==> src/rtl/lms_predict_ctrl_pkg.sv <==
// rtl/lms_predict_ctrl_pkg.sv - shared constants for the LMS prediction controller
package lms_predict_ctrl_pkg;

    localparam logic [2:0] ST_IDLE     = 3'd0;
    localparam logic [2:0] ST_ISSUE    = 3'd1;
    localparam logic [2:0] ST_WAIT_MUL = 3'd2;
    localparam logic [2:0] ST_ACCUM    = 3'd3;
    localparam logic [2:0] ST_DONE     = 3'd4;

    localparam int LMS_SHIFT   = 13;
    localparam int DEF_TAPS    = 4;
    localparam int DEF_TIMEOUT = 63;
    localparam int ACC_W       = 34;
    localparam int SAMPLE_W    = 16;
    localparam int PROD_W      = 32;

    // Products are summed in a wider signed accumulator so four full-scale taps cannot overflow.
    function automatic logic signed [ACC_W-1:0] sext_prod(input logic [PROD_W-1:0] p);
        return {{(ACC_W - PROD_W){p[PROD_W-1]}}, p};
    endfunction

endpackage

==> src/rtl/lms_predict_ctrl_if.sv <==
// rtl/lms_predict_ctrl_if.sv - request/result and shared-multiplier signals of the controller
interface lms_predict_ctrl_if
    import lms_predict_ctrl_pkg::*;
#(
    parameter int TAPS = DEF_TAPS
);
    logic                       req;
    logic [SAMPLE_W*TAPS-1:0]   history;
    logic [SAMPLE_W*TAPS-1:0]   weights;
    logic                       busy;
    logic                       done;
    logic [31:0]                prediction;
    logic                       error;
    logic                       mul_start;
    logic [SAMPLE_W-1:0]        mul_a;
    logic [SAMPLE_W-1:0]        mul_b;
    logic [PROD_W-1:0]          mul_result;
    logic                       mul_finished;

    modport master (
        output req, history, weights, mul_result, mul_finished,
        input  busy, done, prediction, error, mul_start, mul_a, mul_b
    );

    modport slave (
        input  req, history, weights, mul_result, mul_finished,
        output busy, done, prediction, error, mul_start, mul_a, mul_b
    );
endinterface

==> src/rtl/lms_predict_ctrl.sv <==
// rtl/lms_predict_ctrl.sv - sequences one LMS dot product through an external shared multiplier
module lms_predict_ctrl
    import lms_predict_ctrl_pkg::*;
#(
    parameter int TAPS    = DEF_TAPS,
    parameter int TIMEOUT = DEF_TIMEOUT
) (
    input  logic              sys_clk,
    input  logic              sys_rst,
    lms_predict_ctrl_if.slave bus
);
    localparam int IDX_W = (TAPS > 1) ? $clog2(TAPS) : 1;
    localparam int WD_W  = $clog2(TIMEOUT + 1);
    localparam int VEC_W = SAMPLE_W * TAPS;

    logic [2:0]              state_q, state_d;
    logic [VEC_W-1:0]        hist_q, hist_d;
    logic [VEC_W-1:0]        wts_q, wts_d;
    logic signed [ACC_W-1:0] acc_q, acc_d;
    logic [IDX_W-1:0]        idx_q, idx_d;
    logic [WD_W-1:0]         wd_q, wd_d;
    logic [PROD_W-1:0]       prod_q, prod_d;
    logic [31:0]             pred_q, pred_d;
    logic                    err_q, err_d;

    logic signed [ACC_W-1:0] acc_sum;
    logic [SAMPLE_W-1:0]     hist_tap, wts_tap;
    logic                    op_live;

    assign acc_sum  = acc_q + sext_prod(prod_q);
    assign hist_tap = hist_q[{idx_q, 4'b0000} +: SAMPLE_W];
    assign wts_tap  = wts_q[{idx_q, 4'b0000} +: SAMPLE_W];

    always_comb begin
        state_d = state_q;
        hist_d  = hist_q;
        wts_d   = wts_q;
        acc_d   = acc_q;
        idx_d   = idx_q;
        wd_d    = wd_q;
        prod_d  = prod_q;
        pred_d  = pred_q;
        err_d   = err_q;
        case (state_q)
            ST_IDLE: begin
                if (bus.req) begin
                    hist_d  = bus.history;
                    wts_d   = bus.weights;
                    acc_d   = '0;
                    idx_d   = '0;
                    state_d = ST_ISSUE;
                end
            end
            ST_ISSUE: begin
                wd_d    = '0;
                state_d = ST_WAIT_MUL;
            end
            ST_WAIT_MUL: begin
                if (bus.mul_finished) begin
                    prod_d  = bus.mul_result;
                    state_d = ST_ACCUM;
                end else if (wd_q == WD_W'(TIMEOUT - 1)) begin
                    pred_d  = '0;
                    err_d   = 1'b1;
                    state_d = ST_DONE;
                end else begin
                    wd_d = wd_q + 1'b1;
                end
            end
            ST_ACCUM: begin
                acc_d = acc_sum;
                if (idx_q == IDX_W'(TAPS - 1)) begin
                    // Result is registered on entry to DONE so it is already valid while done is high.
                    pred_d  = 32'(acc_sum >>> LMS_SHIFT);
                    err_d   = 1'b0;
                    state_d = ST_DONE;
                end else begin
                    idx_d   = idx_q + 1'b1;
                    state_d = ST_ISSUE;
                end
            end
            ST_DONE: begin
                state_d = ST_IDLE;
            end
            default: begin
                state_d = ST_IDLE;
            end
        endcase
    end

    always_ff @(posedge sys_clk or posedge sys_rst) begin
        if (sys_rst) begin
            state_q <= ST_IDLE;
            hist_q  <= '0;
            wts_q   <= '0;
            acc_q   <= '0;
            idx_q   <= '0;
            wd_q    <= '0;
            prod_q  <= '0;
            pred_q  <= '0;
            err_q   <= 1'b0;
        end else begin
            state_q <= state_d;
            hist_q  <= hist_d;
            wts_q   <= wts_d;
            acc_q   <= acc_d;
            idx_q   <= idx_d;
            wd_q    <= wd_d;
            prod_q  <= prod_d;
            pred_q  <= pred_d;
            err_q   <= err_d;
        end
    end

    // Operands are held from ISSUE through WAIT_MUL because the multiplier re-reads them at completion.
    assign op_live        = (state_q == ST_ISSUE) || (state_q == ST_WAIT_MUL);
    assign bus.mul_a      = op_live ? hist_tap : '0;
    assign bus.mul_b      = op_live ? wts_tap : '0;
    assign bus.mul_start  = (state_q == ST_ISSUE);
    assign bus.busy       = (state_q != ST_IDLE);
    assign bus.done       = (state_q == ST_DONE);
    assign bus.prediction = pred_q;
    assign bus.error      = err_q;

endmodule

==> src/flat_wrapper.sv <==
// flat-port wrapper written by rule: the top's interface ports become plain ports
module lms_predict_ctrl_flat import lms_predict_ctrl_pkg::*;
#(
    parameter int TAPS    = DEF_TAPS,
    parameter int TIMEOUT = DEF_TIMEOUT
)
  (sys_clk, sys_rst, bus_req, bus_history, bus_weights, bus_mul_result, bus_mul_finished, bus_busy, bus_done, bus_prediction, bus_error, bus_mul_start, bus_mul_a, bus_mul_b);
  lms_predict_ctrl_if #(.TAPS(TAPS)) bus_i ();
  input  logic sys_clk;
  input  logic sys_rst;
  input wire logic [$bits(bus_i.req)-1:0] bus_req;
  input wire logic [$bits(bus_i.history)-1:0] bus_history;
  input wire logic [$bits(bus_i.weights)-1:0] bus_weights;
  input wire logic [$bits(bus_i.mul_result)-1:0] bus_mul_result;
  input wire logic [$bits(bus_i.mul_finished)-1:0] bus_mul_finished;
  output wire logic [$bits(bus_i.busy)-1:0] bus_busy;
  output wire logic [$bits(bus_i.done)-1:0] bus_done;
  output wire logic [$bits(bus_i.prediction)-1:0] bus_prediction;
  output wire logic [$bits(bus_i.error)-1:0] bus_error;
  output wire logic [$bits(bus_i.mul_start)-1:0] bus_mul_start;
  output wire logic [$bits(bus_i.mul_a)-1:0] bus_mul_a;
  output wire logic [$bits(bus_i.mul_b)-1:0] bus_mul_b;
  assign bus_i.req = bus_req;
  assign bus_i.history = bus_history;
  assign bus_i.weights = bus_weights;
  assign bus_i.mul_result = bus_mul_result;
  assign bus_i.mul_finished = bus_mul_finished;
  assign bus_busy = bus_i.busy;
  assign bus_done = bus_i.done;
  assign bus_prediction = bus_i.prediction;
  assign bus_error = bus_i.error;
  assign bus_mul_start = bus_i.mul_start;
  assign bus_mul_a = bus_i.mul_a;
  assign bus_mul_b = bus_i.mul_b;
  lms_predict_ctrl #(.TAPS(TAPS), .TIMEOUT(TIMEOUT)) u_core (.sys_clk(sys_clk), .sys_rst(sys_rst), .bus(bus_i));
endmodule
==> config.mk <==
export PLATFORM = asap7
export DESIGN_NAME = lms_predict_ctrl_flat
export DESIGN_NICKNAME = d
export VERILOG_FILES = /design/src/rtl/lms_predict_ctrl_pkg.sv /design/src/rtl/lms_predict_ctrl_if.sv /design/src/rtl/lms_predict_ctrl.sv /design/src/flat_wrapper.sv
export SDC_FILE = /design/constraint.sdc
export NUM_CORES = 1
export LEC_CHECK = 0
export ABC_AREA = 0
export BUFFER_PORTS_ARGS = -buffer_cell BUFx2_ASAP7_75t_R
export CAP_MARGIN = 40
export CORE_UTILIZATION = 59
export CORNER = WC
export CTS_BUF_LIST = BUFx16f_ASAP7_75t_R
export DETAILED_ROUTE_END_ITERATION = 8
export GPL_ROUTABILITY_DRIVEN = 1
export PLACE_DENSITY = 0.88
export SKIP_LAST_GASP = 1
export SLEW_MARGIN = 40
export SYNTH_ARGS = -nofsm -noshare
export SYNTH_HDL_FRONTEND = slang
export SYNTH_SLANG_ARGS = --single-unit
==> constraint.sdc <==
# times in ps, capacitances in fF
create_clock -name sys_clk -period 1700 [get_ports sys_clk]
set_clock_uncertainty 10 [all_clocks]
set_input_delay 340 -clock sys_clk [delete_from_list [all_inputs] [get_ports sys_clk]]
set_output_delay 340 -clock sys_clk [all_outputs]
set_load 5 [all_outputs]
==> reports/qor.csv, run 1 <==
stage,metric,value,unit
floorplanning,core region area,339,um2
sta,endpoints failing hold,0,
floorplanning,die area,421,um2
sta,WHS,72.7,ps
critical_path,Buffers & Inverters on Critical Path,4,
yosys,Yosys reg bits,227,
critical_path,FF-to-FF path depth,10,
critical_path,"critical path, cell by cell","BUFx6f, BUFx16f, BUFx3, NAND2x1, OA211x2, OA21x2, BUFx2",
layout,fillers,1608,
critical_path,critical path's slowest cell,DFFASRHQNx1,
run,Max Cap Viol,0,
routing,vias post-DR,14300,
critical_path,"Req. time, crit path",1350,ps
yosys,Netlist Area Pre-Place,202,um2
routing,DRC Markers,0,
outcome,status,"finished, final reports clean",
grt,GR Overflow Total,0,
placed_design,Placer Congestion,0.582,
layout,layout cell share with drive strength beyond 1,46.2,%
critical_path,Critical Path Stages,7,
sta,setup_tns,0,ps
routing,Via density,7.29,
power,Max IR drop VDD,1.29,mV
layout,Layout Nets,1987,
layout,Area Overhead vs Synth,17.1,%
clock_tree,TritonCTS buffer count,15,
routing,drt wl/cell,2.18,um
clock_tree,# clock sinks,227,
routing,M4 WL,566,um
floorplanning,die height,20.5,um
grt,vias in the first global route,13100,
layout,# diodes,0,
sta,Fmax achieved,1070,MHz
routing,Detailed Route WL,4280,um
grt,All-Layer GR Usage,12.1,%
routing,First-pass DRT Iterations,4,
yosys,"Seq/Total Area, Yosys",42.6,%
placed_design,hpwl dp,3170,um
floorplanning,initial cell density of the core,59.6,%
sta,Setup Viol. Count Final,0,
yosys,Yosys cell types,43,
sta,fin crit period,934,ps
critical_path,Worst Path Arrival,584,ps
clock_tree,worst skew pair latency,93,ps
routing,Final ANT Viol Nets,0,
sta,"Slew Viols, Final",0,
critical_path,"Largest stage delay, worst path",104,ps
sta,Final period util,55.0,%
routing,Top Layer Used,M5,
sta,RSZ-0062 raised after global routing,false,
grt,largest net degree at the start of global routing,80,
floorplanning,width of the die,20.5,um
clock_tree,# Post-CTS Setup Buffers,0,
power,Tot Pwr,929,uW
critical_path,crit start category,flip-flop,
clock_tree,CTS Buffer Depth,3,
floorplanning,Top Ports,232,
sta,Tightest Pin Transition,181,ps
routing,1st-iter DRT viols,370,
clock_tree,post-cts resize count,0,
sta,relative slew slack,43.3,%
yosys,syn avg cell area,0.143,um2
clock_tree,htree depth,1,
critical_path,Worst path top cell family by delay,buffers and inverters,
clock_tree,clock slew at reported path FFs,22,ps
yosys,Mapped Cells,1413,
power,Leak Pwr,2370,nW
routing,M3 wire len,2150,um
min_path,Worst Hold Class,flip-flop to flip-flop,
clock_tree,CTS tree,built,
critical_path,Critical Path End Type,output port,
floorplanning,row cnt,68,
min_path,hold depth,1,
yosys,YS warnings,1,
placed_design,buffers added on ports,231,
clock_tree,CTS Hold Bufs,0,
grt,first-pass GRT wire length,6660,um
critical_path,"Max FO, Critical Path",36,
critical_path,Setup CP Type,flip-flop to output port,
routing,routed length on M2,1410,um
clock_tree,CTS root buf,BUFx16f,
power,pwr dens,3930,nW/um2
-- state kept, by name, indices dropped and copies added, names as in the netlist --
register and cells:
u_core.hist_q 64, u_core.wts_q 64, u_core.acc_q 34, u_core.prod_q 32, u_core.bus.prediction 21, u_core.wd_q 6
u_core.state_q 3, u_core.idx_q 2, u_core.bus.error 1
-- Yosys cell counts (all sizes together) --
| master | count | area (um2) |
|---|---|---|
| FA | 1 | 0.204 |
| XOR2 | 45 | 7.23 |
| OA221 | 2 | 0.467 |
| AOI21 | 9 | 1.05 |
| OR2 | 96 | 8.40 |
| AO22 | 14 | 1.94 |
| INV | 130 | 5.69 |
| OR4 | 9 | 0.919 |
| AOI211 | 2 | 0.350 |
| OR3 | 17 | 1.49 |
| NAND2 | 192 | 16.8 |
| AND3 | 24 | 2.10 |
| MAJ | 20 | 2.62 |
| AOI221 | 2 | 0.408 |
| AO221 | 8 | 1.17 |
| NAND3 | 4 | 0.642 |
| DFFASRHQN | 227 | 86.1 |
| OA22 | 7 | 1.02 |
| AO31 | 9 | 2.10 |
| TIEHI | 1 | 0.0437 |
| AND4 | 13 | 1.33 |
| OR5 | 1 | 0.117 |
| OA33 | 1 | 0.146 |
| NOR3 | 2 | 0.321 |
| XNOR2 | 27 | 4.43 |
| OA211 | 73 | 8.51 |
| OA21 | 228 | 23.3 |
| OAI21 | 25 | 2.92 |
| AO211 | 2 | 0.467 |
| AO21 | 39 | 3.43 |
| AOI22 | 1 | 0.146 |
| BUF | 107 | 8.63 |
| AND2 | 37 | 3.24 |
| AND5 | 2 | 0.233 |
| OAI22 | 14 | 2.04 |
| NOR2 | 20 | 1.75 |
| OA31 | 2 | 0.437 |
-- report_power, final --
group	internal (mW)	leakage (nW)	switching, mW
Combinational	0.292	1690	0.277
Clock	0.0489	114	0.0440
Sequential	0.208	570	0.0561
-- cell families after synthesis --
group,synth area share [%]
DFF,42.6
buffers and inverters,7.08
other,0.0216
and+or+nand+nor,18.5
AOI/OAI and AO/OA,24.7
xor gates and xnor gates,5.77
adders and majority gates,1.40
-- per-layer routing --
| layer | up-vias | track usage (%) |
|---|---|---|
| M7 | - | 0 |
| M6 | 0 | 0 |
| M5 | 0 | 2.25 |
| M4 | 138 | 3.21 |
| M3 | 1062 | 25.4 |
| M2 | 7829 | 28.4 |
| M1 | 5289 | - |
-- worst reg2reg max path, delay by kind of cell (launching register included) --
kind | cells | stage delay, ps
buffers and inverters | 4 | 259
AO/OA/AOI/OAI | 2 | 73
AND/OR/NAND/NOR | 4 | 192
flip-flops | 1 | 87
-- layout make-up --
cell class | instances | area [um2] | area share (%)
well taps | 136 | 3.97 | 1.68
repair buffers | 273 | 24.0 | 10.1
multi-input cells | 948 | 102 | 43.0
tie cells | 227 | 9.93 | 4.19
inverters | 130 | 5.73 | 2.42
clock buffers | 15 | 4.81 | 2.03
flip-flops and latches | 227 | 86.1 | 36.4
clock inverters | 8 | 0.554 | 0.234
-- cell usage in the layout, fill, tap and decap left out, types with 38 or more instances in the layout --
cell and count:
TIEHIx1 227, OR2x2 96, INVx1 130, AO21x1 38
OA211x2 73, XOR2x2 44, BUFx2 236, DFFASRHQNx1 227
NAND2x1 192, OA21x2 228
-- path summary, 6_finish.rpt --
| check | from | slack (ps) | to |
|---|---|---|---|
| setup / recovery | u_core.idx_q[0]$_DFFE_PP0P_ | 766 | bus_mul_b[13] |
| hold / removal | u_core.bus.prediction[4]$_DFFE_PP0P_ | 73 | u_core.bus.prediction[4]$_DFFE_PP0P_ |
| setup reg to reg | u_core.idx_q[1]$_DFFE_PP0P_ | 1048 | u_core.bus.prediction[14]$_DFFE_PP0P_ |
| hold reg to reg | u_core.bus.prediction[4]$_DFFE_PP0P_ | 73 | u_core.bus.prediction[4]$_DFFE_PP0P_ |
| max in group asynchronous | sys_rst | 1162 | u_core.hist_q[29]$_DFFE_PP0P_ |
| min in group asynchronous | sys_rst | 252 | u_core.wts_q[5]$_DFFE_PP0P_ |
-- per-stage QoR --
| step | util (%) | std cells | setup slack (ps) | area, um2 |
|---|---|---|---|---|
| after floorplan | - | 1639 | 250 | 212 |
| after CTS | 69.1 | 1952 | 772 | 234 |
| after global routing | 69.8 | 1964 | 752 | 237 |
| after global placement | 66.5 | 1914 | 788 | 226 |
| after detailed placement | 67.5 | 1929 | 876 | 229 |
| final | 69.8 | 1964 | 766 | 237 |
(Power assumes the default switching activity.)
==> run 2: changes to the inputs <==
CORE_UTILIZATION = 53   (was 59)
PLACE_DENSITY = 0.84   (was 0.88)
clock period = 848 ps   (was 1700 ps; I/O delays follow)
==> run 2 against run 1 <==
Compared with the run above:
- routed wire length rose by 2.0%
- register-to-register slack lost 840 ps
- power increased by 100%
- critical endpoint is now bus_mul_a[11]
- largest power group unchanged
- highest routed layer unchanged
==> reports/qor.csv, run 2 (synthesized netlist as in run 1, its figures left out) <==
stage,metric,value,unit,change
outcome,status,"finished, final reports clean",,
power,pwr dens,7850,nW/um2,+100%
sta,Setup Viol. Count Final,0,,unchanged
routing,First-pass DRT Iterations,4,,unchanged
routing,1st-iter DRT viols,348,,-5.9%
placed_design,Inst Count DP,1940,,+0.57%
min_path,Worst Hold Class,primary input to asynchronous set/reset pin,,
critical_path,"Max FO, Critical Path",11,,-69%
critical_path,"Req. time, crit path",668,ps,-682 ps
critical_path,Critical Path End Type,output port,,
placed_design,Placer Congestion,0.609,,+4.7%
critical_path,R2R Setup Slk,208,ps,-840 ps
critical_path,crit start category,flip-flop,,
sta,Fmax achieved,1370,MHz,
layout,Top Registers,"u_core.hist_q x64, u_core.wts_q x64, u_core.acc_q x34",,
clock_tree,worst skew pair latency,97,ps,+4 ps
floorplanning,Top Ports,232,,unchanged
routing,Final ANT Viol Nets,0,,unchanged
layout,Finished Layout Cells,1973,,+0.46%
layout,fillers,1927,,+20%
clock_tree,CTS Buffer Depth,3,,unchanged
grt,GR Overflow Total,0,,unchanged
sta,setup_tns,0,ps,unchanged
sta,relative slew slack,45.0,%,+1.7 points
layout,"commonest non-fill, non-tap cell in the layout",BUFx2,,
sta,Tightest Pin Transition,176,ps,-5.39 ps
routing,Detailed Route WL,4370,um,+2.0%
clock_tree,# clock sinks,227,,unchanged
critical_path,Setup CP Type,flip-flop to output port,,
clock_tree,# Post-CTS Setup Buffers,0,,unchanged
clock_tree,clock slew at reported path FFs,22,ps,about the same
clock_tree,CTS Hold Bufs,0,,unchanged
sta,fin crit period,732,ps,
layout,# diodes,0,,unchanged
layout,layout cell share with drive strength beyond 1,46.3,%,+0.084 points
floorplanning,row cnt,72,,+5.9%
clock_tree,CTS tree,built,,
sta,endpoints failing hold,0,,unchanged
floorplanning,initial cell density of the core,53.3,%,-6.3 points
floorplanning,width of the die,21.5,um,+5.0%
power,Max IR drop VDD,2.73,mV,+110%
critical_path,critical path launch point,u_core.state_q[2]$_DFFE_PP0P_,,
layout,Layout Nets,1988,,+0.050%
grt,All-Layer GR Usage,11.2,%,-0.92 points
layout,most frequent cells in the layout,"BUFx2 (235), OA21x2 (228), DFFASRHQNx1 (227), TIEHIx1 (227), NAND2x1 (192)",,
grt,first-pass GRT wire length,6840,um,+2.7%
floorplanning,die height,21.5,um,+5.0%
critical_path,Worst Setup EP,bus_mul_a[11],,
placed_design,buffers added on ports,231,,unchanged
clock_tree,post-cts resize count,0,,unchanged
clock_tree,TritonCTS buffer count,15,,unchanged
routing,DRC Markers,0,,unchanged
floorplanning,core region area,379,um2,+12%
sta,Final period util,86.3,%,
critical_path,FF-to-FF path depth,10,,unchanged
run,Max Cap Viol,0,,unchanged
placed_design,hpwl dp,3280,um,+3.3%
sta,"Slew Viols, Final",0,,unchanged
critical_path,R2R Path End,u_core.bus.prediction[7]$_DFFE_PP0P_,,
power,Leak Pwr,2390,nW,+0.76%
clock_tree,CTS root buf,BUFx16f,,
grt,vias in the first global route,13200,,+0.85%
floorplanning,die area,463,um2,+10%
routing,drt wl/cell,2.21,um,+1.5%
routing,Via density,7.29,,about the same
critical_path,Worst R2R Start,u_core.prod_q[0]$_DFFE_PP0P_,,
critical_path,Worst Path Arrival,552,ps,-32 ps
grt,largest net degree at the start of global routing,106,,+33%
routing,vias post-DR,14400,,+0.46%
layout,Area Overhead vs Synth,17.7,%,
clock_tree,htree depth,1,,unchanged
sta,RSZ-0062 raised after global routing,false,,
run 2: cell count changes in the layout (fill, tap and decap cells not counted), sizes merged:
cell,previous run,this run
BUF,288,289
CKINVDC,0,1
INV,138,137
run 2: per-layer routing:
layer	wire, um	up-vias	global-route usage, %	share of wire (%)
M7	0	-	0	0
M6	0	0	0	0
M5	186	0	2.62	4.3
M4	507	174	2.78	12
M3	2110	1011	22.6	48
M2	1560	7905	27.0	36
M1	-	5294	-	-
run 2: per-stage QoR:
| step | cell area (um2) | power [mW] | worst slack, ps | util, % | hold WS [ps] |
|---|---|---|---|---|---|
| floorplan | 212 | 1.51 | 132 | - | 69.1 |
| global placement | 226 | 1.63 | 225 | 59.6 | 73.5 |
| detailed placement | 229 | 1.66 | 216 | 60.5 | 73.9 |
| CTS | 235 | 1.85 | 119 | 62.0 | 74.6 |
| global route | 238 | 1.93 | 95.9 | 62.8 | 71.5 |
| finish | 238 | 1.87 | 116 | 62.8 | 74.2 |
run 2: cell type report:
cell class	instances	area, um2	share of cell area, %
Tap cell	144	4.20	1.77
Multi-Input combinational cell	948	102	42.7
Clock inverter	8	0.787	0.331
Tie cell	227	9.93	4.17
Timing Repair Buffer	274	24.7	10.4
Inverter	130	5.77	2.43
Sequential cell	227	86.1	36.2
Clock buffer	15	4.81	2.02
run 2: worst min path at each step:
stage / from / cells after the start / end
CTS: u_core.bus.prediction[4]$_DFFE_PP0P_ / 1 / u_core.bus.prediction[4]$_DFFE_PP0P_
detailed placement: u_core.bus.prediction[4]$_DFFE_PP0P_ / 1 / u_core.bus.prediction[4]$_DFFE_PP0P_
global route: sys_rst / 2 / u_core.hist_q[7]$_DFFE_PP0P_
floorplan: u_core.bus.prediction[4]$_DFFE_PP0P_ / 1 / u_core.bus.prediction[4]$_DFFE_PP0P_
global placement: u_core.bus.prediction[4]$_DFFE_PP0P_ / 1 / u_core.bus.prediction[4]$_DFFE_PP0P_
finish: sys_rst / 2 / u_core.hist_q[9]$_DFFE_PP0P_
run 2: power breakdown:
group          internal (mW)  switching [mW]
registers              0.417           0.113
clock network         0.0983          0.0892
logic                  0.591           0.556
run 2: critical path, cell delays in order, from the launching register on:
cell	delay, ps
DFFASRHQNx1	101
INVx1	31
OR3x1	72
INVx1	37
OR2x2	59
BUFx6f	43
BUFx6f	35
OA21x2	34
BUFx2	41
==> run 3: changes to the inputs <==
RECOVER_POWER = 50   (was unset)
==> run 3 against run 2 <==
Compared with the run above:
- the flow now finishes with violations (slew limit)
- utilization down 0.56 points
- clock-buffer cell count did not move
- die area is the same
- fmax up 0.15%
- routed wire length about the same
- global-route usage is the same
- critical path type unchanged
- largest power group unchanged
==> reports/qor.csv, run 3 (synthesized netlist as in run 1, its figures left out) <==
stage,metric,value,unit,change
critical_path,"Largest stage delay, worst path",101,ps,about the same
layout,# diodes,0,,unchanged
clock_tree,TritonCTS buffer count,15,,unchanged
clock_tree,htree depth,1,,unchanged
sta,Setup Viol. Count Final,0,,unchanged
outcome,violated checks,slew limit,,
sta,Final period util,86.2,%,-0.13 points
outcome,status,finished with violations,,
sta,relative slew slack,-10.3,%,-55 points
clock_tree,clock slew at reported path FFs,24,ps,+2 ps
layout,area of the multi-input gates,102,um2,unchanged
critical_path,Worst path top cell family by delay,buffers and inverters,,
layout,fillers,1939,,+0.62%
placed_design,buffers added on ports,231,,unchanged
routing,drt wl/cell,2.21,um,about the same
clock_tree,worst skew pair latency,94,ps,-2 ps
floorplanning,width of the die,21.5,um,unchanged
layout,"commonest non-fill, non-tap cell in the layout",BUFx2,,
grt,first-pass GRT wire length,6840,um,unchanged
grt,vias in the first global route,13200,,unchanged
critical_path,Critical Path End Type,output port,,
floorplanning,die height,21.5,um,unchanged
layout,Top Registers,"u_core.hist_q x64, u_core.wts_q x64, u_core.acc_q x34",,
layout,"Core Util, Final",62.2,%,-0.56 points
routing,Final ANT Viol Nets,0,,unchanged
clock_tree,post-cts resize count,0,,unchanged
run,Max Cap Viol,0,,unchanged
critical_path,"Max FO, Critical Path",11,,unchanged
routing,Via density,7.29,,about the same
min_path,Worst Hold Class,flip-flop to flip-flop,,
clock_tree,# clock sinks,227,,unchanged
layout,most frequent cells in the layout,"BUFx2 (249), OA21x2 (228), DFFASRHQNx1 (227), TIEHIx1 (227), NAND2x1 (192)",,
layout,Area Overhead vs Synth,16.7,%,
sta,Fmax achieved,1370,MHz,+0.15%
power,pwr dens,7900,nW/um2,+0.67%
routing,Detailed Route WL,4370,um,about the same
critical_path,crit start category,flip-flop,,
critical_path,Setup CP Type,flip-flop to output port,,
sta,RSZ-0062 raised after global routing,false,,
grt,GR Overflow Total,0,,unchanged
critical_path,"critical path, cell by cell","INVx1, OR3x1, INVx1, OR2x2, BUFx6f, BUFx6f, OA21x2, BUFx2",,
routing,First-pass DRT Iterations,4,,unchanged
sta,Tightest Pin Transition,353,ps,+177 ps
sta,"Slew Viols, Final",51,,+51
critical_path,"Req. time, crit path",668,ps,about the same
placed_design,hpwl dp,3280,um,unchanged
layout,Layout Nets,1988,,unchanged
critical_path,critical path's slowest cell,DFFASRHQNx1,,
layout,layout cell share with drive strength beyond 1,46.3,%,-0.055 points
power,Max IR drop VDD,2.72,mV,-0.18%
routing,vias post-DR,14400,,-0.014%
sta,setup_tns,0,ps,unchanged
placed_design,Placer Congestion,0.609,,unchanged
floorplanning,row cnt,72,,unchanged
sta,endpoints failing hold,0,,unchanged
clock_tree,CTS Buffer Depth,3,,unchanged
routing,DRC Markers,0,,unchanged
grt,largest net degree at the start of global routing,106,,unchanged
clock_tree,CTS tree,built,,
floorplanning,Top Ports,232,,unchanged
critical_path,Buffers & Inverters on Critical Path,5,,unchanged
layout,sequential cell area,86.1,um2,unchanged
floorplanning,initial cell density of the core,53.3,%,unchanged
clock_tree,CTS root buf,BUFx16f,,
routing,1st-iter DRT viols,358,,+2.9%
clock_tree,CTS Hold Bufs,0,,unchanged
grt,All-Layer GR Usage,11.2,%,unchanged
floorplanning,die area,463,um2,unchanged
critical_path,Worst Path Arrival,551,ps,about the same
clock_tree,# Post-CTS Setup Buffers,0,,unchanged
power,Leak Pwr,2340,nW,-2.4%
floorplanning,core region area,379,um2,unchanged
sta,fin crit period,731,ps,-1.08 ps
run 3: path summary, 6_finish.rpt:
check,from,to,slack [ps],cells after the start
setup / recovery,u_core.state_q[2]$_DFFE_PP0P_,bus_mul_a[11],117,8
hold / removal,u_core.bus.prediction[4]$_DFFE_PP0P_,u_core.bus.prediction[4]$_DFFE_PP0P_,75,1
setup reg to reg,u_core.prod_q[0]$_DFFE_PP0P_,u_core.bus.prediction[7]$_DFFE_PP0P_,209,10
hold reg to reg,u_core.bus.prediction[4]$_DFFE_PP0P_,u_core.bus.prediction[4]$_DFFE_PP0P_,75,1
min in group asynchronous,sys_rst,u_core.hist_q[9]$_DFFE_PP0P_,77,2
max in group asynchronous,sys_rst,u_core.prod_q[8]$_DFFE_PP0P_,205,6
run 3: layout make-up:
cell class	instances	share of cell area (%)
Multi-Input combinational cell	948	43.1
Tie cell	227	4.21
Inverter	130	2.42
Sequential cell	227	36.5
Timing Repair Buffer	274	9.59
Tap cell	144	1.78
Clock inverter	8	0.334
Clock buffer	15	2.04
run 3: layer usage:
layer / vias up / global-route usage (%) / wire, um
M4: 176 / 2.78 / 505
M7: - / 0 / 0
M3: 979 / 22.6 / 2120
M1: 5295 / - / -
M5: 0 / 2.62 / 188
M6: 0 / 0 / 0
M2: 7932 / 27.0 / 1560
run 3: power by group:
group          total [mW]  internal [mW]  switching [mW]
clock               0.187         0.0983          0.0888
combinational        1.15          0.588           0.556
sequential          0.530          0.417           0.113
total                1.86           1.10           0.757
run 3: stage by stage:
step           total power [mW]  instances  hold slack (ps)  worst slack (ps)  instance area [um2]
3_5_place_dp               1.66       1940             73.9               216                  229
5_1_grt                    1.93       1973             74.1              95.9                  236
4_1_cts                    1.85       1963             74.6               119                  235
6_report                   1.86       1973             75.0               117                  236
2_1_floorplan              1.51       1639             69.1               132                  212
3_3_place_gp               1.63       1922             73.5               225                  226
